Note: the PDK is modified. The flow below ran on ASAP7 with modified .lib files, in which the cells' delays, pin capacitances and power were randomly rescaled. The results are therefore not those of the original ASAP7. The other PDK files (.lef, .gds, wire RC) are unchanged.

<file path="src/rtl/csr_trap_unit.sv">
// M-mode trap sequencer: takes exceptions, mret and interrupts, owns the machine CSRs,
// then flushes the pipeline and redirects fetch. Optional vectored mode: CSR_TRAP_VECTORED_EN.
module csr_trap_unit #(
  parameter int unsigned     XLEN      = 64,
  parameter logic [XLEN-1:0] MTVEC_RST = '0
) (
  input  logic            clk_i,
  input  logic            rst_i,
  input  logic            exc_valid_i,
  output logic            exc_ready_o,
  input  logic [XLEN-1:0] exc_cause_i,
  input  logic [XLEN-1:0] exc_pc_i,
  input  logic [XLEN-1:0] exc_tval_i,
  input  logic            mret_valid_i,
  input  logic            irq_take_en_i,
  input  logic [XLEN-1:0] irq_pc_i,
  input  logic            m_ext_irq_i,
  input  logic            m_sw_irq_i,
  input  logic            m_timer_irq_i,
  input  logic            csr_valid_i,
  output logic            csr_ready_o,
  input  logic            csr_we_i,
  input  logic [11:0]     csr_addr_i,
  input  logic [XLEN-1:0] csr_wdata_i,
  output logic [XLEN-1:0] csr_rdata_o,
  output logic            csr_illegal_o,
  output logic            flush_o,
  output logic            redirect_valid_o,
  input  logic            redirect_ready_i,
  output logic [XLEN-1:0] redirect_pc_o,
  output logic [1:0]      priv_o
);
  typedef enum logic [1:0] {S_IDLE, S_FLUSH, S_JUMP} state_t;

  localparam logic [11:0] A_MSTATUS = 12'h300;
  localparam logic [11:0] A_MIE     = 12'h304;
  localparam logic [11:0] A_MTVEC   = 12'h305;
  localparam logic [11:0] A_MEPC    = 12'h341;
  localparam logic [11:0] A_MCAUSE  = 12'h342;
  localparam logic [11:0] A_MTVAL   = 12'h343;
  localparam logic [11:0] A_MIP     = 12'h344;
  localparam logic [1:0]  PRIV_M    = 2'b11;
  localparam logic [XLEN-1:0] LOW2_CLR = ~XLEN'(3);

  state_t state_q, state_d;
  logic [1:0]      priv_q, mpp_q;
  logic            mstatus_mie_q, mpie_q;
  logic [2:0]      mie_q, mip_q;   // bit order {external, software, timer}
  logic [XLEN-3:0] mtvec_base_q;
  logic [1:0]      mtvec_mode_q;
  logic [XLEN-1:0] mepc_q, mcause_q, mtval_q, redirect_pc_q;

  logic idle, exc_take, mret_take, irq_take, csr_mapped, csr_wr;
  logic [2:0]      irq_pend;
  logic [3:0]      irq_code;
  logic [XLEN-1:0] trap_base, irq_target;

  assign idle      = (state_q == S_IDLE);
  assign exc_take  = idle && exc_valid_i;
  assign mret_take = idle && mret_valid_i && !exc_valid_i;
  assign irq_pend  = mip_q & mie_q;
  assign irq_take  = idle && irq_take_en_i && !exc_valid_i && !mret_valid_i &&
                     ((priv_q != PRIV_M) || mstatus_mie_q) && (irq_pend != 3'b000);
  assign irq_code  = irq_pend[2] ? 4'd11 : (irq_pend[1] ? 4'd3 : 4'd7);
  assign trap_base = {mtvec_base_q, 2'b00};
  assign irq_target = (mtvec_mode_q == 2'b01) ?
                      trap_base + {{(XLEN-6){1'b0}}, irq_code, 2'b00} : trap_base;

  // A taken interrupt outranks a CSR access in the same cycle.
  assign csr_ready_o = idle && !exc_valid_i && !mret_valid_i && !irq_take;
  assign csr_wr = csr_valid_i && csr_ready_o && csr_we_i && csr_mapped && (csr_addr_i != A_MIP);
  assign csr_illegal_o = csr_valid_i && (!csr_mapped || (csr_we_i && (csr_addr_i == A_MIP)));
  assign priv_o = priv_q;
  assign redirect_pc_o = redirect_pc_q;

  always_comb begin
    csr_rdata_o = '0;
    csr_mapped  = 1'b1;
    case (csr_addr_i)
      A_MSTATUS: begin
        csr_rdata_o[3]     = mstatus_mie_q;
        csr_rdata_o[7]     = mpie_q;
        csr_rdata_o[12:11] = mpp_q;
      end
      A_MIE: begin
        csr_rdata_o[11] = mie_q[2];
        csr_rdata_o[3]  = mie_q[1];
        csr_rdata_o[7]  = mie_q[0];
      end
      A_MIP: begin
        csr_rdata_o[11] = mip_q[2];
        csr_rdata_o[3]  = mip_q[1];
        csr_rdata_o[7]  = mip_q[0];
      end
      A_MTVEC:  csr_rdata_o = {mtvec_base_q, mtvec_mode_q};
      A_MEPC:   csr_rdata_o = mepc_q;
      A_MCAUSE: csr_rdata_o = mcause_q;
      A_MTVAL:  csr_rdata_o = mtval_q;
      default:  csr_mapped  = 1'b0;
    endcase
  end

  always_comb begin
    state_d          = state_q;
    exc_ready_o      = 1'b0;
    flush_o          = 1'b0;
    redirect_valid_o = 1'b0;
    case (state_q)
      S_IDLE: begin
        exc_ready_o = 1'b1;
        if (exc_take || mret_take || irq_take) state_d = S_FLUSH;
      end
      S_FLUSH: begin
        flush_o = 1'b1;
        state_d = S_JUMP;
      end
      S_JUMP: begin
        redirect_valid_o = 1'b1;
        if (redirect_ready_i) state_d = S_IDLE;
      end
      default: state_d = S_IDLE;
    endcase
  end

  always_ff @(posedge clk_i) begin
    if (rst_i) state_q <= S_IDLE;
    else       state_q <= state_d;
  end

`ifdef CSR_TRAP_VECTORED_EN
  always_ff @(posedge clk_i) begin
    if (rst_i) mtvec_mode_q <= (MTVEC_RST[1:0] == 2'b01) ? 2'b01 : 2'b00;
    else if (csr_wr && (csr_addr_i == A_MTVEC))
      mtvec_mode_q <= csr_wdata_i[1] ? 2'b00 : csr_wdata_i[1:0];
  end
`else
  assign mtvec_mode_q = 2'b00;
`endif

  always_ff @(posedge clk_i) begin
    if (rst_i) begin
      priv_q        <= PRIV_M;
      mstatus_mie_q <= 1'b0;
      mpie_q        <= 1'b0;
      mpp_q         <= PRIV_M;
      mie_q         <= '0;
      mip_q         <= '0;
      mtvec_base_q  <= MTVEC_RST[XLEN-1:2];
      mepc_q        <= '0;
      mcause_q      <= '0;
      mtval_q       <= '0;
      redirect_pc_q <= '0;
    end else begin
      mip_q <= {m_ext_irq_i, m_sw_irq_i, m_timer_irq_i};
      if (exc_take || irq_take) begin
        mpie_q        <= mstatus_mie_q;
        mstatus_mie_q <= 1'b0;
        mpp_q         <= priv_q;
        priv_q        <= PRIV_M;
        if (exc_take) begin
          mepc_q        <= exc_pc_i & LOW2_CLR;
          mcause_q      <= exc_cause_i;
          mtval_q       <= exc_tval_i;
          redirect_pc_q <= trap_base;
        end else begin
          mepc_q        <= irq_pc_i & LOW2_CLR;
          mcause_q      <= {1'b1, {(XLEN-5){1'b0}}, irq_code};
          mtval_q       <= '0;
          redirect_pc_q <= irq_target;
        end
      end else if (mret_take) begin
        priv_q        <= mpp_q;
        mstatus_mie_q <= mpie_q;
        mpie_q        <= 1'b1;
        mpp_q         <= 2'b00;
        redirect_pc_q <= mepc_q;
      end else if (csr_wr) begin
        case (csr_addr_i)
          A_MSTATUS: begin
            mstatus_mie_q <= csr_wdata_i[3];
            mpie_q        <= csr_wdata_i[7];
            mpp_q         <= (csr_wdata_i[12:11] == 2'b10) ? 2'b00 : csr_wdata_i[12:11];
          end
          A_MIE:    mie_q        <= {csr_wdata_i[11], csr_wdata_i[3], csr_wdata_i[7]};
          A_MTVEC:  mtvec_base_q <= csr_wdata_i[XLEN-1:2];
          A_MEPC:   mepc_q       <= csr_wdata_i & LOW2_CLR;
          A_MCAUSE: mcause_q     <= csr_wdata_i;
          A_MTVAL:  mtval_q      <= csr_wdata_i;
          default: ;
        endcase
      end
    end
  end
endmodule

</file>
<file path="config.mk">
export PLATFORM = asap7
export DESIGN_NAME = csr_trap_unit
export DESIGN_NICKNAME = d
export VERILOG_FILES = /design/src/rtl/csr_trap_unit.sv
export SDC_FILE = /design/constraint.sdc
export NUM_CORES = 1
export LEC_CHECK = 0
export BC_NLDM_LIB_FILES = /design/modified/asap7sc7p5t_AO_RVT_FF_nldm_211120.lib /design/modified/asap7sc7p5t_INVBUF_RVT_FF_nldm_220122.lib /design/modified/asap7sc7p5t_OA_RVT_FF_nldm_211120.lib /design/modified/asap7sc7p5t_SIMPLE_RVT_FF_nldm_211120.lib /design/modified/asap7sc7p5t_SEQ_RVT_FF_nldm_220123.lib
export CORE_ASPECT_RATIO = 1.5
export CORE_MARGIN = 0.75
export CORE_UTILIZATION = 55
export CORNER = BC
export DETAILED_ROUTE_END_ITERATION = 10
export DONT_BUFFER_PORTS = 1
export PLACE_DENSITY = 0.81
export SYNTH_ARGS = -nofsm -noshare
export SYNTH_HDL_FRONTEND = slang
export SYNTH_SLANG_ARGS = --single-unit
export TNS_END_PERCENT = 50
</file>
<file path="constraint.sdc">
# times in ps, capacitances in fF
create_clock -name clk_i -period 750 [get_ports clk_i]
set_input_delay 150 -clock clk_i [delete_from_list [all_inputs] [get_ports clk_i]]
set_output_delay 150 -clock clk_i [all_outputs]
set_load 3 [all_outputs]
</file>
<file path="asap7_excerpts/config.mk">
# From asap7/config.mk (excerpt)
# The design's config.mk overrides what is set with ?=.
export DONT_USE_CELLS          = *x1p*_ASAP7* *xp*_ASAP7*
export DONT_USE_CELLS          += SDF* ICG*
export IO_PLACER_H             ?= M4
export IO_PLACER_V             ?= M5
export PLACE_DENSITY ?= 0.60
export MIN_ROUTING_LAYER       ?= M2
export MIN_CLK_ROUTING_LAYER   ?= M4
export MAX_ROUTING_LAYER       ?= M7
</file>
<file path="asap7_excerpts/tech.lef">
# From asap7/lef/asap7_tech_1x_201209.lef (excerpt)
LAYER M1
  TYPE ROUTING ;
  DIRECTION VERTICAL ;
  PITCH 0.036 ;
  WIDTH 0.018 ;
END M1
LAYER M2
  TYPE ROUTING ;
  DIRECTION HORIZONTAL ;
  WIDTH 0.018 ;
  PITCH 0.045 0.036 ;
END M2
LAYER M3
  TYPE ROUTING ;
  DIRECTION VERTICAL ;
  PITCH 0.036 ;
  WIDTH 0.018 ;
END M3
LAYER M4
  TYPE ROUTING ;
  DIRECTION HORIZONTAL ;
  PITCH 0.048 ;
  WIDTH 0.024 ;
END M4
LAYER M5
  TYPE ROUTING ;
  DIRECTION VERTICAL ;
  PITCH 0.048 ;
  WIDTH 0.024 ;
END M5
LAYER M6
  TYPE ROUTING ;
  DIRECTION HORIZONTAL ;
  PITCH 0.064 ;
  WIDTH 0.032 ;
END M6
LAYER M7
  TYPE ROUTING ;
  DIRECTION VERTICAL ;
  PITCH 0.064 ;
  WIDTH 0.032 ;
  TYPE ROUTING ;
  DIRECTION VERTICAL ;
END M7
# From asap7/lef/asap7sc7p5t_28_R_1x_220121a.lef (excerpt)
SITE asap7sc7p5t
  CLASS CORE ;
  SIZE 0.054 BY 0.270 ;
END asap7sc7p5t
</file>
<file path="asap7_excerpts/setRC.tcl">
# From asap7/setRC.tcl (excerpt)
# Resistance in kohm and capacitance in fF, per um of wire. Final timing uses extracted values instead.
set_layer_rc -layer M2 -resistance 4.62311E-02 -capacitance 1.84542E-01
set_layer_rc -layer M3 -resistance 3.63251E-02 -capacitance 1.53955E-01
set_layer_rc -layer M4 -resistance 2.03083E-02 -capacitance 1.89434E-01
set_layer_rc -layer M5 -resistance 1.93005E-02 -capacitance 1.71593E-01
set_layer_rc -layer M6 -resistance 1.18619E-02 -capacitance 1.76146E-01
set_layer_rc -layer M7 -resistance 1.25311E-02 -capacitance 1.47030E-01
set_wire_rc -signal -resistance 3.23151E-02 -capacitance 1.73323E-01
set_wire_rc -clock -resistance 5.13971E-02 -capacitance 1.44549E-01
</file>
<file path="asap7_excerpts/modified/cells.lib">
/* modified .lib (not the original values) */
/* Excerpt of the modified library that the flow read. Cells: for some kinds of gate, the type with
   the most total area after synthesis of run 1. Some cells of the worst setup path after synthesis
   of run 1 are included. Some of that path's arcs have their delay table, with only the index
   points near the path's slews and loads. The other tables are samples, cut to their first index
   points. All files have the units and conditions of the first. Everything else is left out. */
/* /design/modified/asap7sc7p5t_AO_RVT_FF_nldm_211120.lib (modified) */
library (asap7sc7p5t_AO_RVT_FF_nldm_211120) {
  delay_model : table_lookup;
  capacitive_load_unit (1,ff);
  leakage_power_unit : "1pW";
  time_unit : "1ps";
  voltage_unit : "1V";
  nom_voltage : 0.77;
  lu_table_template (delay_template_7x7_x1) {
    variable_1 : input_net_transition;
    variable_2 : total_output_net_capacitance;
  }
  power_lut_template (power_template_7x7_x1) {
    variable_1 : input_transition_time;
    variable_2 : total_output_net_capacitance;
  }
  cell (AO221x1_ASAP7_75t_R) {
    area : 0.1458;
    leakage_power () {
      value : 76.0814;
    }
    pin (Y) {
      direction : output;
      function : "(A1 * A2) + (B1 * B2) + (C)";
      max_capacitance : 46.08;
      timing () {
        related_pin : "A1";
        timing_sense : positive_unate;
        timing_type : combinational;
        cell_rise (delay_template_7x7_x1) {
          index_1 ("5, 10");
          index_2 ("0.72, 1.44");
          values ( \
            "15.3195, 17.2854", \
            "16.3495, 18.3181" \
          );
        }
      }
      internal_power () {
        related_pin : "C";
        when : "(!A1 * !A2 * !B1 * !B2)";
        rise_power (power_template_7x7_x1) {
          index_1 ("5, 10, 20");
          index_2 ("0.72, 1.44, 2.88");
          values ( \
            "0.116441, 0.121105, 0.126287", \
            "0.113025, 0.117471, 0.121549", \
            "0.109468, 0.111453, 0.115706" \
          );
        }
      }
    }
    pin (A1) {
      direction : input;
      capacitance : 0.650254;
    }
    pin (A2) {
      direction : input;
      capacitance : 0.607863;
    }
    pin (B1) {
      direction : input;
      capacitance : 0.707339;
    }
    pin (B2) {
      direction : input;
      capacitance : 0.666607;
    }
    pin (C) {
      direction : input;
      capacitance : 0.662671;
    }
  }
}
/* /design/modified/asap7sc7p5t_INVBUF_RVT_FF_nldm_220122.lib (modified) */
library (asap7sc7p5t_INVBUF_RVT_FF_nldm_211120) {
  lu_table_template (delay_template_7x7_x1) {
    variable_1 : input_net_transition;
    variable_2 : total_output_net_capacitance;
  }
  cell (BUFx2_ASAP7_75t_R) {
    area : 0.0729;
    leakage_power () {
      value : 79.1505;
    }
    pin (Y) {
      direction : output;
      function : "A";
      max_capacitance : 92.16;
      timing () {
        related_pin : "A";
        timing_sense : positive_unate;
        timing_type : combinational;
        cell_fall (delay_template_7x7_x1) {
          index_1 ("5, 10, 20, 40");
          index_2 ("5.76, 11.52, 23.04");
          values ( \
            "18.4499, 25.0448, 37.8306", \
            "19.9797, 26.5726, 39.3726", \
            "22.9599, 29.5127, 42.3056", \
            "27.7223, 34.3612, 47.1704" \
          );
        }
      }
    }
    pin (A) {
      direction : input;
      capacitance : 0.525108;
    }
  }
  cell (INVx1_ASAP7_75t_R) {
    area : 0.04374;
    leakage_power () {
      value : 20.222;
    }
    pin (Y) {
      direction : output;
      function : "!A";
      max_capacitance : 46.08;
      timing () {
        related_pin : "A";
        timing_sense : negative_unate;
        timing_type : combinational;
        cell_rise (delay_template_7x7_x1) {
          index_1 ("5, 10, 20");
          index_2 ("0.72, 1.44");
          values ( \
            "3.4492, 4.76071", \
            "4.43076, 5.87751", \
            "5.81985, 7.74158" \
          );
        }
      }
    }
    pin (A) {
      direction : input;
      capacitance : 0.683716;
    }
  }
}
/* /design/modified/asap7sc7p5t_OA_RVT_FF_nldm_211120.lib (modified) */
library (asap7sc7p5t_OA_RVT_FF_nldm_211120) {
  lu_table_template (delay_template_7x7_x1) {
    variable_1 : input_net_transition;
    variable_2 : total_output_net_capacitance;
  }
  power_lut_template (power_template_7x7_x1) {
    variable_1 : input_transition_time;
    variable_2 : total_output_net_capacitance;
  }
  cell (OA211x2_ASAP7_75t_R) {
    area : 0.11664;
    leakage_power () {
      value : 81.3038;
    }
    pin (Y) {
      direction : output;
      function : "(A1 * B * C) + (A2 * B * C)";
      max_capacitance : 92.16;
      internal_power () {
        related_pin : "C";
        when : "(!A1 * A2 * B)";
        rise_power (power_template_7x7_x1) {
          index_1 ("5, 10, 20");
          index_2 ("1.44, 2.88, 5.76");
          values ( \
            "0.22494, 0.23082, 0.239871", \
            "0.222854, 0.228535, 0.237664", \
            "0.220265, 0.225065, 0.227864" \
          );
        }
      }
    }
    pin (A1) {
      direction : input;
      capacitance : 0.584459;
    }
    pin (A2) {
      direction : input;
      capacitance : 0.616053;
    }
    pin (B) {
      direction : input;
      capacitance : 0.471978;
    }
    pin (C) {
      direction : input;
      capacitance : 0.483042;
    }
  }
  cell (OAI21x1_ASAP7_75t_R) {
    area : 0.11664;
    pin (Y) {
      direction : output;
      function : "(!A1 * !A2) + (!B)";
      max_capacitance : 46.08;
      timing () {
        related_pin : "A2";
        timing_sense : negative_unate;
        timing_type : combinational;
        cell_rise (delay_template_7x7_x1) {
          index_1 ("20, 40");
          index_2 ("1.44, 2.88, 5.76");
          values ( \
            "12.4139, 16.3045, 23.4617", \
            "15.4484, 19.9563, 27.9302" \
          );
        }
      }
    }
    pin (A1) {
      direction : input;
      capacitance : 1.33835;
    }
    pin (A2) {
      direction : input;
      capacitance : 1.16523;
    }
    pin (B) {
      direction : input;
      capacitance : 1.4892;
    }
  }
}
/* /design/modified/asap7sc7p5t_SIMPLE_RVT_FF_nldm_211120.lib (modified) */
library (asap7sc7p5t_SIMPLE_RVT_FF_nldm_250407) {
  lu_table_template (delay_template_7x7) {
    variable_1 : input_net_transition;
    variable_2 : total_output_net_capacitance;
  }
  cell (AND3x1_ASAP7_75t_R) {
    area : 0.08748;
    cell_leakage_power : 34.1756;
    leakage_power () {
      value : 34.1756;
    }
    pin (Y) {
      direction : output;
      function : "(A * B * C)";
      max_capacitance : 46.08;
      timing () {
        related_pin : "A";
        timing_sense : positive_unate;
        timing_type : combinational;
        cell_rise (delay_template_7x7) {
          index_1 ("5, 10, 20");
          index_2 ("0.72, 1.44, 2.88");
          values ( \
            "14.1103, 16.4036, 20.3195", \
            "15.2352, 17.5157, 21.4255", \
            "17.465, 19.7575, 23.6797" \
          );
        }
      }
    }
    pin (A) {
      direction : input;
      capacitance : 0.797053;
    }
    pin (B) {
      direction : input;
      capacitance : 0.747185;
    }
    pin (C) {
      direction : input;
      capacitance : 0.787409;
    }
  }
  cell (NAND2x1_ASAP7_75t_R) {
    area : 0.08748;
    cell_leakage_power : 33.5905;
    leakage_power () {
      value : 33.5905;
    }
    pin (Y) {
      direction : output;
      function : "(!A) + (!B)";
      max_capacitance : 46.08;
      timing () {
        related_pin : "A";
        timing_sense : negative_unate;
        timing_type : combinational;
        cell_rise (delay_template_7x7) {
          index_1 ("5, 10, 20");
          index_2 ("0.72, 1.44");
          values ( \
            "6.82435, 8.58634", \
            "8.2667, 10.0392", \
            "10.819, 12.928" \
          );
        }
      }
    }
    pin (A) {
      direction : input;
      capacitance : 1.30557;
    }
    pin (B) {
      direction : input;
      capacitance : 1.30747;
    }
  }
  cell (NOR2x1_ASAP7_75t_R) {
    area : 0.08748;
    cell_leakage_power : 26.1476;
    leakage_power () {
      value : 26.1476;
    }
    pin (Y) {
      direction : output;
      function : "(!A * !B)";
      max_capacitance : 46.08;
      timing () {
        related_pin : "A";
        timing_sense : negative_unate;
        timing_type : combinational;
        cell_rise (delay_template_7x7) {
          index_1 ("5, 10, 20");
          index_2 ("0.72, 1.44");
          values ( \
            "5.97205, 7.63477", \
            "7.04476, 8.76055", \
            "8.42676, 10.4725" \
          );
        }
      }
    }
    pin (A) {
      direction : input;
      capacitance : 1.41627;
    }
    pin (B) {
      direction : input;
      capacitance : 1.43545;
    }
  }
  cell (OR3x1_ASAP7_75t_R) {
    area : 0.08748;
    pin (Y) {
      direction : output;
      function : "(A) + (B) + (C)";
      max_capacitance : 46.08;
      timing () {
        related_pin : "C";
        timing_sense : positive_unate;
        timing_type : combinational;
        cell_fall (delay_template_7x7) {
          index_1 ("5, 10, 20, 40");
          index_2 ("1.44, 2.88, 5.76");
          values ( \
            "24.5467, 29.232, 37.3512", \
            "25.5185, 30.2025, 38.3276", \
            "27.3785, 32.0647, 40.1969", \
            "30.2774, 35.0989, 43.3461" \
          );
        }
      }
    }
    pin (A) {
      direction : input;
      capacitance : 0.568715;
    }
    pin (B) {
      direction : input;
      capacitance : 0.533473;
    }
    pin (C) {
      direction : input;
      capacitance : 0.562253;
    }
  }
  cell (OR4x1_ASAP7_75t_R) {
    area : 0.10206;
    cell_leakage_power : 62.144;
    leakage_power () {
      value : 62.144;
    }
    pin (Y) {
      direction : output;
      function : "(A) + (B) + (C) + (D)";
      max_capacitance : 46.08;
      timing () {
        related_pin : "D";
        timing_sense : positive_unate;
        timing_type : combinational;
        cell_fall (delay_template_7x7) {
          index_1 ("10, 20, 40, 80");
          index_2 ("0.72, 1.44");
          values ( \
            "28.8996, 32.0628", \
            "30.5565, 33.7283", \
            "33.1707, 36.4099", \
            "36.9175, 40.2427" \
          );
        }
      }
    }
    pin (A) {
      direction : input;
      capacitance : 0.571529;
    }
    pin (B) {
      direction : input;
      capacitance : 0.533871;
    }
    pin (C) {
      direction : input;
      capacitance : 0.532731;
    }
    pin (D) {
      direction : input;
      capacitance : 0.548485;
    }
  }
  cell (TIELOx1_ASAP7_75t_R) {
    area : 0.04374;
    cell_leakage_power : 0.81391;
    leakage_power () {
      value : 0.81391;
    }
    pin (L) {
      direction : output;
      function : "0";
    }
  }
  cell (XOR2x2_ASAP7_75t_R) {
    area : 0.16038;
    cell_leakage_power : 80.4372;
    leakage_power () {
      value : 80.4372;
    }
    pin (Y) {
      direction : output;
      function : "(A * !B) + (!A * B)";
      max_capacitance : 92.16;
      timing () {
        related_pin : "A";
        timing_sense : non_unate;
        timing_type : combinational;
        cell_rise (delay_template_7x7) {
          index_1 ("5, 10, 20");
          index_2 ("1.44, 2.88");
          values ( \
            "19.7156, 21.9221", \
            "20.9679, 23.178", \
            "23.1459, 25.3578" \
          );
        }
      }
    }
    pin (A) {
      direction : input;
      capacitance : 0.975909;
    }
    pin (B) {
      direction : input;
      capacitance : 1.06011;
    }
  }
}
/* /design/modified/asap7sc7p5t_SEQ_RVT_FF_nldm_220123.lib (modified) */
library (asap7sc7p5t_SEQ_RVT_FF_nldm_220123) {
  lu_table_template (delay_template_7x7) {
    variable_1 : input_net_transition;
    variable_2 : total_output_net_capacitance;
  }
  power_lut_template (passive_power_template_7x1) {
    variable_1 : input_transition_time;
  }
  cell (DFFHQNx1_ASAP7_75t_R) {
    area : 0.2916;
    leakage_power () {
      value : 94.9397;
    }
    pin (QN) {
      direction : output;
      function : "IQN";
      max_capacitance : 46.08;
      timing () {
        related_pin : "CLK";
        timing_sense : non_unate;
        timing_type : rising_edge;
        cell_rise (delay_template_7x7) {
          index_1 ("5, 10");
          index_2 ("0.72, 1.44");
          values ( \
            "37.4679, 41.1657", \
            "39.2139, 42.8674" \
          );
        }
      }
    }
    pin (CLK) {
      direction : input;
      capacitance : 0.642072;
      internal_power () {
        when : "(!D * !QN)";
        fall_power (passive_power_template_7x1) {
          index_1 ("5, 10, 20");
          values ( \
            "0.532855, 0.528554, 0.524725" \
          );
        }
      }
    }
    pin (D) {
      direction : input;
      capacitance : 0.76426;
    }
    ff (IQN,IQNN) {
      clocked_on : "CLK";
      next_state : "!D";
    }
  }
}
</file>
Results with the modified .lib:
# == Cells and area after synthesis of run 1, for the excerpt's cell types ==
# synth_cell_usage
cell_type,n,total_area_um2
DFFHQNx1,328,95.645
OA211x2,287,33.476
AO221x1,125,18.225
BUFx2,201,14.653
INVx1,270,11.810
NAND2x1,113,9.885
OAI21x1,62,7.232
AND3x1,38,3.324
OR4x1,13,1.327
OR3x1,13,1.137
NOR2x1,9,0.787
XOR2x2,1,0.160
TIELOx1,1,0.044
types not in the excerpt (21),482,58.393
all cells,1943,256.098

# == Worst setup path after synthesis of run 1, arc by arc ==
# OpenSTA, ideal clock, no wires.
# synth_launch
kind,input to output
input_arrival_ps,150.0
# synth_path_arcs
cell_type,arc,edge_in_out,input_slew_ps,load_cap_fF,arc_delay_ps
OR3x1,C -> Y,fall -> fall,0.0,1.87,25.0
OR3x1,C -> Y,fall -> fall,15.6,4.53,35.9
OR4x1,D -> Y,fall -> fall,29.3,0.52,30.9
BUFx2,A -> Y,fall -> fall,10.0,5.86,20.1
BUFx2,A -> Y,fall -> fall,16.6,6.65,23.0
BUFx2,A -> Y,fall -> fall,18.5,11.65,29.2
OAI21x1,A2 -> Y,fall -> rise,30.0,3.00,18.4
# synth_capture
t_arrival_ps,332.5
t_required_ps,600.0
setup_slack_ps,267.5

Results with the modified .lib:
==> results of run 1 <==
==> registers in the layout (all words and copies together), names as in the netlist <==
register and flops:
mpp_q 2, mstatus_mie_q 1, mtval_q 64, mcause_q 64
redirect_pc_o 62, state_q 2, mpie_q 1, mie_q 3
mip_q 3, mtvec_base_q 62, priv_o 2, mepc_q 62
==> power by group <==
group	leakage, nW	switching [mW]	internal [mW]
logic	67.9	0.195	0.132
clock network	5.72	0.277	0.140
registers	33.5	0.0418	0.546
total	107	0.514	0.817
==> through the flow <==
stage,util (%),cells,cell area (sq um),setup WS (ps)
after floorplan,-,1944,256,267
after global placement,53.7,1942,248,180
after detailed placement,53.9,1945,249,180
after CTS,55.4,1979,256,179
after global routing,55.4,1979,256,163
final,55.4,1979,256,162
==> cell families (layout without fill, tap and decap cells) <==
logic type	after synthesis	after routing	share of synthesized area, %
simple gates	211	211	7.44
compound gates	910	910	43.9
buf+inv	492	333	11.3
other cells	1	2	0.0171
flops	328	328	37.3
xor+xnor	1	1	0.0626
==> per-layer routing <==
metal | track usage [%] | part of all wire (%)
M7 | 0 | 0
M3 | 32.3 | 48
M2 | 32.6 | 30
M5 | 3.43 | 4.2
M6 | 0 | 0.028
M4 | 6.70 | 18
==> how the worst min path moves through the flow <==
stage                             startpoint                             end  slack (ps)  cells after the start
6_report        mtvec_base_q[4]$_SDFFE_PP0P_   redirect_pc_o[6]$_SDFFE_PP0P_          41                      1
5_1_grt        mtvec_base_q[50]$_SDFFE_PP0P_  redirect_pc_o[52]$_SDFFE_PP0P_          41                      1
4_1_cts        mtvec_base_q[13]$_SDFFE_PP0P_  redirect_pc_o[15]$_SDFFE_PP0P_          40                      1
3_5_place_dp    mtvec_base_q[2]$_SDFFE_PP0P_   redirect_pc_o[4]$_SDFFE_PP0P_          44                      1
3_3_place_gp   mtvec_base_q[46]$_SDFFE_PP0P_  redirect_pc_o[48]$_SDFFE_PP0P_          44                      1
2_1_floorplan   mtvec_base_q[9]$_SDFFE_PP0P_  redirect_pc_o[11]$_SDFFE_PP0P_          43                      1
==> worst register-to-register path, stage by stage, from the launching register on <==
cell,delay (ps)
DFFHQNx1,59
NAND2x1,16
OR3x4,65
BUFx6f,156
OA211x2,92
AOI211x1,10
==> cells in the final DEF, fill, tap and decap left out, types with 3 or more instances in the layout <==
master	count
DFFHQNx1	328
OA211x2	287
INVx1	269
AO221x1	125
NAND2x1	113
OA21x2	105
AO21x1	97
AO32x1	64
AOI211x1	63
OAI21x1	62
OA22x2	38
AND3x1	37
AOI21x1	32
OA222x2	31
BUFx3	20
BUFx16f	18
OR3x1	11
OR4x1	11
AND2x2	9
NOR2x1	8
BUFx6f	7
INVx2	6
OR2x2	5
OR5x1	4
INVx3	4
AND4x1	3
BUFx8	3
==> cell type report <==
cell class | instances | area (sq um) | share of cell area (%)
tap | 194 | 5.66 | 2.21
multi-input combinational | 1122 | 132 | 51.6
clock inverter | 14 | 1.30 | 0.508
timing repair buffer | 29 | 3.41 | 1.33
inverter | 270 | 11.8 | 4.63
tie | 2 | 0.0875 | 0.0342
clock buffer | 20 | 5.77 | 2.26
sequential | 328 | 95.6 | 37.4
==> flow_metrics.env, run 1 <==
export IMPL_crit_path_start_kind="input port"
export IMPL_critical_path_top_delay_family="simple AND/OR/NAND/NOR gates"
export IMPL_hold_class="reg -> reg"
export IMPL_drt_wl_total_mm=7.18
export IMPL_dieArea_sq_um=534
export IMPL_finalCritPeriodShare_pct=78.4
export IMPL_tightestPinTransition_ps=325
export IMPL_drc=0
export IMPL_synthCells=1943
export IMPL_place_detailed_hpwl_mm=4.69
export IMPL_synth_top_area_share_pct=37.3
export IMPL_slew_viol_final=9
export IMPL_cp_startpoint="csr_addr_i[3]"
export IMPL_rr_worst_depth=5
export IMPL_die_y_um=27.9
export IMPL_wl_m2_mm=2.15
export IMPL_initial_core_util_pct=55.5
export IMPL_vias_per_cell=10.0
export IMPL_path_depth=7
export IMPL_clk_pin_slew_ps=17
export IMPL_grt_max_degree=120
export IMPL_slowest_delay_ps=56
export IMPL_seq_area_frac_synth_pct=37.3
export IMPL_rsz0062_at_grt="no"
export IMPL_finalHoldViolCount=0
export IMPL_cellPowerDensity_nw_per_um2=5210
export IMPL_crit_end="csr_rdata_o[53]"
export IMPL_yosysMostFrequentCell="DFFHQNx1"
export IMPL_worstPathArrival_ps=438
export IMPL_synthTopCellsByArea="DFFHQNx1, OA211x2, AO221x1"
export IMPL_drive_above_1_share_pct=30.9
export IMPL_grt_pass1_vias=17700
export IMPL_fin_crit_ps=588
export IMPL_vias=19900
export IMPL_post_cts_repair_setup_buffers=0
export IMPL_synth_main_ff_cell="DFFHQNx1"
export IMPL_clockBufferDepth=3
export IMPL_drtAntennaViolNets=0
export IMPL_cts_sinks=328
export IMPL_holdWs_ps=41.0
export IMPL_dr_pass1_iters=5
export IMPL_setup_viol=0
export IMPL_m3RoutedLength_mm=3.46
export IMPL_power_total_mw=1.33
export IMPL_status="finished, violations left"
export IMPL_regToRegEndpoint="redirect_pc_o[36]$_SDFFE_PP0P_"
export IMPL_setup_tns_ps=0
export IMPL_wl_per_cell_um=3.63
export IMPL_cpMostUsedCell="OR4x1"
export IMPL_reg2reg_from="state_q[0]$_SDFFE_PP0P_"
export IMPL_finalNetCount=2115
export IMPL_wl_m4_mm=1.26
export IMPL_ioPinCount=478
export IMPL_required_ps=600
export IMPL_fill_cells=2208
export IMPL_maxSlewHeadroom_pct=-1.41
export IMPL_path_class="in -> out"
export IMPL_finClkSkew_ps=7.41
export IMPL_ctsHoldBuffers=0
export IMPL_numCtsBuffers=19
export IMPL_critical_path_max_fanout=35
export IMPL_cts_root_buf="BUFx8"
export IMPL_grt_pass1_wl_mm=10.4
export IMPL_drtIter0Drc=714
export IMPL_area_growth_pct=-0.176
export IMPL_ir_worst_vdd_mv=1.87
export IMPL_grt_ovfl_total=0
export IMPL_clock_latency_ps=66
export IMPL_netlist_area_sq_um=256
export IMPL_rrSetupSlack_ps=333
export IMPL_ys_async_sr_fraction_pct=0
export IMPL_cp_slowest_cell="OR2x2"
export IMPL_syn_avg_cell_area_sq_um=0.132
export IMPL_io_buffers=0
export IMPL_path_buf_inv=1
export IMPL_rows=97
export IMPL_cap_violations=0
export IMPL_ys_warn_count=1
export IMPL_grtUsageTotal_pct=15.4
export IMPL_coreArea_sq_um=461
export IMPL_ys_types=34
export IMPL_p_leak_nw=107
export IMPL_cts_tree="built"
export IMPL_yosys_area_top_type="DFFHQNx1"
export IMPL_ys_ff_latch=328
export IMPL_h_tree_depth=1
export IMPL_antenna_cells=0
export IMPL_die_x_um=19.1
export IMPL_path_cells="OR4x1, OR4x1, OR2x2, BUFx3, OA22x2, OA21x2, OAI21x1"
export IMPL_gp_congestion=0.591
export IMPL_violations="slew limit"
export IMPL_postCtsResizedCells=0
export IMPL_yosys_top_cells_count="DFFHQNx1, OA211x2, INVx1"
export IMPL_crit_path_end_kind="primary output"
export IMPL_fmax_mhz=1700
(Power assumes the default switching activity.)
==> inputs of run 2 (changes only) <==
- clock period: 750 -> 570 ps (I/O delays scaled with it)
Results with the modified .lib:
==> run 2 against run 1 <==
  * The run still ends with slew limit unresolved
  * Sequential share of layout area is 0.21 points lower
  * Sequential cell count unchanged
  * Die area unchanged
  * Cell area is 0.56% higher
  * Power is 32% higher
  * Cell count up 0.76%
  * Non-clock buffer count rose by 15
  * Largest power group unchanged
  * Critical path depth stayed put
  * Via count about the same
  * Combinational power rose by 32%
  * Clock skew shrank 0.86 ps
==> flow_metrics.env, run 2 (synthesis gave the netlist of run 1 again) <==
export IMPL_status="finished, violations left"
export IMPL_violations="slew limit"
export IMPL_wl_m4_mm=1.30
export IMPL_ioPinCount=478
export IMPL_path_class="in -> out"
export IMPL_seqCellArea_sq_um=95.6
export IMPL_drc=0
export IMPL_drtIter0Drc=943
export IMPL_ir_worst_vdd_mv=2.60
export IMPL_maxSlewHeadroom_pct=-7.50
export IMPL_h_tree_depth=1
export IMPL_cp_slowest_cell="OR3x1"
export IMPL_mostFrequentLayoutCells="DFFHQNx1, OA211x2, INVx1"
export IMPL_grt_pass1_vias=17700
export IMPL_crit_path_end_kind="primary output"
export IMPL_cts_tree="built"
export IMPL_coreArea_sq_um=461
export IMPL_drive_above_1_share_pct=31.5
export IMPL_clockBufferDepth=3
export IMPL_cpMostUsedCell="OR3x1"
export IMPL_crit_path_start_kind="input port"
export IMPL_die_y_um=27.9
export IMPL_grt_pass1_wl_mm=10.4
export IMPL_drt_wl_total_mm=7.14
export IMPL_postCtsResizedCells=0
export IMPL_path_cells="OR3x1, OR3x1, OR3x2, BUFx3, OA22x2, OA21x2, OAI21x1"
export IMPL_fmax_mhz=2110
export IMPL_vias_per_cell=9.97
export IMPL_grt_ovfl_total=0
export IMPL_cts_root_buf="BUFx8"
export IMPL_path_buf_inv=1
export IMPL_tightestPinTransition_ps=344
export IMPL_layout_commonest_cell="DFFHQNx1"
export IMPL_fin_util_pct=55.8
export IMPL_multiInputGateArea_sq_um=132
export IMPL_clk_pin_slew_ps=16
export IMPL_setup_viol=0
export IMPL_vias=19900
export IMPL_clock_latency_ps=65
export IMPL_rsz0062_at_grt="no"
export IMPL_grt_max_degree=129
export IMPL_worstPathArrival_ps=359
export IMPL_place_detailed_hpwl_mm=4.67
export IMPL_slowest_delay_ps=43
export IMPL_area_growth_pct=0.381
export IMPL_setup_tns_ps=0
export IMPL_hold_class="reg -> reg"
export IMPL_rows=97
export IMPL_finalCritPeriodShare_pct=83.0
export IMPL_numCtsBuffers=19
export IMPL_drtAntennaViolNets=0
export IMPL_initial_core_util_pct=55.5
export IMPL_ctsHoldBuffers=0
export IMPL_reg_top3="mcause_q (64), mtval_q (64)"
export IMPL_fill_cells=2236
export IMPL_finClkSkew_ps=6.55
export IMPL_required_ps=456
export IMPL_grtUsageTotal_pct=15.4
export IMPL_antenna_cells=0
export IMPL_critical_path_max_fanout=59
export IMPL_critical_path_top_delay_family="simple AND/OR/NAND/NOR gates"
export IMPL_dieArea_sq_um=534
export IMPL_io_buffers=0
export IMPL_cts_sinks=328
export IMPL_fin_crit_ps=473
export IMPL_die_x_um=19.1
export IMPL_wl_per_cell_um=3.58
export IMPL_wl_m2_mm=2.13
export IMPL_p_leak_nw=109
export IMPL_finalHoldViolCount=0
export IMPL_slew_viol_final=49
export IMPL_cellPowerDensity_nw_per_um2=6840
export IMPL_m3RoutedLength_mm=3.42
export IMPL_cap_violations=0
export IMPL_gp_congestion=0.586
export IMPL_post_cts_repair_setup_buffers=0
export IMPL_dr_pass1_iters=5
export IMPL_finalNetCount=2130
run 2: cell count changes in the layout (fill, tap and decap cells not counted):
cell     previous run  this run
BUFx3              20        32
BUFx6f              7        11
BUFx5               1         4
INVx2               6         3
INVx3               4         6
INVx5               2         0
BUFx16f            18        17
run 2: final timing paths:
path	from	end	slack, ps	cells past startpoint
worst min register to register	mtvec_base_q[20]$_SDFFE_PP0P_	redirect_pc_o[22]$_SDFFE_PP0P_	40	1
worst max-delay path	csr_addr_i[7]	csr_rdata_o[24]	97	7
worst min-delay path	mtvec_base_q[20]$_SDFFE_PP0P_	redirect_pc_o[22]$_SDFFE_PP0P_	40	1
worst max register to register	state_q[0]$_SDFFE_PP0P_	redirect_pc_o[31]$_SDFFE_PP0P_	160	6
run 2: layout make-up:
cell class                 instances  area share, %
timing repair buffer              44           1.84
inverter                         270           4.61
multi-input combinational       1122           51.3
tie                                2         0.0340
clock inverter                    11          0.414
sequential                       328           37.2
tap                              194           2.20
clock buffer                      23           2.38
run 2: metal layers:
layer | track usage (%) | share of wire (%) | up-vias
M7 | 0 | 0 | -
M6 | 0 | 0.014 | 0
M5 | 3.03 | 4.0 | 2
M4 | 6.42 | 18 | 309
M3 | 32.3 | 48 | 2272
M2 | 33.3 | 30 | 10400
M1 | - | - | 6910
run 2: per-stage QoR:
step	hold WS (ps)	total power, mW	std cells	instance area, sq um	worst slack [ps]
floorplan	42.8	1.17	1944	256	159
detailed placement	44.2	1.21	1960	250	107
finish	40.0	1.76	1994	257	97.1
global placement	43.5	1.21	1959	250	110
CTS	40.0	1.75	1994	257	108
global route	41.1	1.80	1994	257	101
run 2: where the power goes:
part | switching, mW | internal, mW
clock | 0.362 | 0.192
sequential | 0.0554 | 0.718
combinational | 0.257 | 0.175
total | 0.674 | 1.08
run 2: worst reg2reg max path, stage by stage, from the launching register on:
cell and delay [ps]:
DFFHQNx1 58, NAND2x1 16, OR3x1 33, OA33x2 44, BUFx6f 32, OA211x2 200, AOI211x1 10
==> inputs of run 3 (changes only) <==
- clock period: 570 -> 475 ps (I/O delays scaled with it)
Results with the modified .lib:
==> run 3 against run 2 <==
  * The flow now finishes without violations
  * Sequential share of layout area decreased by 0.28 points
  * Clock power rose by 20%
  * Register-to-register slack lost 48 ps
  * Clock skew increased by 0.65 ps
  * Cell count grew 0.45%
  * Worst setup slack worse by 39 ps
  * Sequential cell count is the same
  * Non-clock buffer count rose by 11
  * Largest cell class unchanged
  * Largest power group unchanged
==> flow_metrics.env, run 3 (synthesis gave the netlist of run 1 again) <==
export IMPL_status="complete, no violations"
export IMPL_dr_pass1_iters=5
export IMPL_ioPinCount=478
export IMPL_die_x_um=19.1
export IMPL_drtAntennaViolNets=0
export IMPL_crit_path_start_kind="input port"
export IMPL_rr_worst_depth=6
export IMPL_path_class="in -> out"
export IMPL_numCtsBuffers=19
export IMPL_path_cells="OR3x1, OR3x1, OR4x2, BUFx6f, OA222x2, OAI21x1"
export IMPL_fin_util_pct=56.2
export IMPL_initial_core_util_pct=55.5
export IMPL_coreArea_sq_um=461
export IMPL_holdWs_ps=26.0
export IMPL_dp_worst_setup_slack_ps=62.8
export IMPL_clock_latency_ps=66
export IMPL_rrSetupSlack_ps=113
export IMPL_antenna_cells=0
export IMPL_mostFrequentLayoutCells="DFFHQNx1, OA211x2, INVx1"
export IMPL_ir_worst_vdd_mv=3.52
export IMPL_worstPathArrival_ps=322
export IMPL_grt_ovfl_total=0
export IMPL_regToRegEndpoint="redirect_pc_o[35]$_SDFFE_PP0P_"
export IMPL_fin_crit_ps=417
export IMPL_tightestPinTransition_ps=209
export IMPL_drtIter0Drc=763
export IMPL_vias=20000
export IMPL_drt_wl_total_mm=7.24
export IMPL_setup_viol=0
export IMPL_post_dp_cell_area_sq_um=252
export IMPL_clk_pin_slew_ps=14
export IMPL_wl_per_cell_um=3.62
export IMPL_postCtsResizedCells=0
export IMPL_io_buffers=0
export IMPL_fmax_mhz=2400
export IMPL_cellPowerDensity_nw_per_um2=8140
export IMPL_reg_top3="mcause_q (64), mtval_q (64)"
export IMPL_grt_pass1_vias=17800
export IMPL_dieArea_sq_um=534
export IMPL_drc=0
export IMPL_layout_commonest_cell="DFFHQNx1"
export IMPL_clockBufferDepth=3
export IMPL_cts_root_buf="BUFx8"
export IMPL_die_y_um=27.9
export IMPL_cp_startpoint="csr_addr_i[7]"
export IMPL_finalHoldViolCount=0
export IMPL_setup_tns_ps=0
export IMPL_grt_max_degree=113
export IMPL_crit_path_end_kind="primary output"
export IMPL_cap_violations=0
export IMPL_required_ps=380
export IMPL_ctsHoldBuffers=0
export IMPL_gp_congestion=0.601
export IMPL_layout_setup_ws_ps=58.4
export IMPL_slew_viol_final=0
export IMPL_vias_per_cell=10.0
export IMPL_finalNetCount=2141
export IMPL_post_cts_repair_setup_buffers=0
export IMPL_rsz0062_at_grt="no"
export IMPL_rows=97
export IMPL_place_detailed_hpwl_mm=4.84
export IMPL_power_total_mw=2.11
export IMPL_crit_end="csr_rdata_o[28]"
export IMPL_drive_above_1_share_pct=31.8
export IMPL_cpMostUsedCell="OR3x1"
export IMPL_grtUsageTotal_pct=15.6
export IMPL_reg2reg_from="state_q[0]$_SDFFE_PP0P_"
export IMPL_h_tree_depth=1
export IMPL_hold_class="in -> reg"
export IMPL_grt_pass1_wl_mm=10.4
export IMPL_placedCellCount=1971
export IMPL_maxSlewHeadroom_pct=34.6
export IMPL_cts_sinks=328
export IMPL_finalCritPeriodShare_pct=87.7
export IMPL_slowest_delay_ps=75
export IMPL_stdcell_count=2003
export IMPL_finClkSkew_ps=7.20
export IMPL_critical_path_max_fanout=20
export IMPL_area_growth_pct=1.13
export IMPL_cp_slowest_cell="OR4x2"
export IMPL_design_area_sq_um=259
export IMPL_cts_tree="built"
export IMPL_p_leak_nw=111
run 3: changes by cell type in the layout (fill, tap and decap cells not counted), sizes merged:
cell     delta
INV         -4
CKINVDC     +1
BUF        +12
run 3: worst min path at each step:
stage	slack (ps)	depth (start not counted)	start	to
finish	26	1	m_ext_irq_i	mip_q[2]$_SDFF_PP0_
detailed placement	44	1	mtvec_base_q[2]$_SDFFE_PP0P_	redirect_pc_o[4]$_SDFFE_PP0P_
CTS	22	1	m_ext_irq_i	mip_q[2]$_SDFF_PP0_
global route	22	1	m_timer_irq_i	mip_q[0]$_SDFF_PP0_
floorplan	43	1	mtvec_base_q[9]$_SDFFE_PP0P_	redirect_pc_o[11]$_SDFFE_PP0P_
global placement	43	1	mtvec_base_q[0]$_SDFFE_PP0P_	redirect_pc_o[2]$_SDFFE_PP0P_
run 3: power by group:
group | internal (mW) | total (mW) | switching, mW
clock network | 0.233 | 0.663 | 0.431
registers | 0.862 | 0.929 | 0.0666
logic | 0.205 | 0.516 | 0.311
run 3: per-layer routing:
metal	up-vias	routed length [um]	GRT usage (%)
M7	-	0	0
M6	0	5	0
M5	8	314	3.65
M4	324	1270	6.32
M3	2242	3480	32.5
M2	10500	2170	33.3
M1	6930	-	-
run 3: final cells by class:
cell class,instances,area (sq um)
multi-input combinational,1122,132
clock inverter,8,1.15
inverter,270,11.8
fill,2205,202
timing repair buffer,55,6.44
clock buffer,24,6.24
sequential,328,95.6
tie,2,0.0875
tap,194,5.66
run 3: worst max-delay path, delay by kind of cell:
family / cells / cell delay [ps]
AO/OA/AOI/OAI: 2 / 38
buffers and inverters: 1 / 31
AND/OR/NAND/NOR: 3 / 144
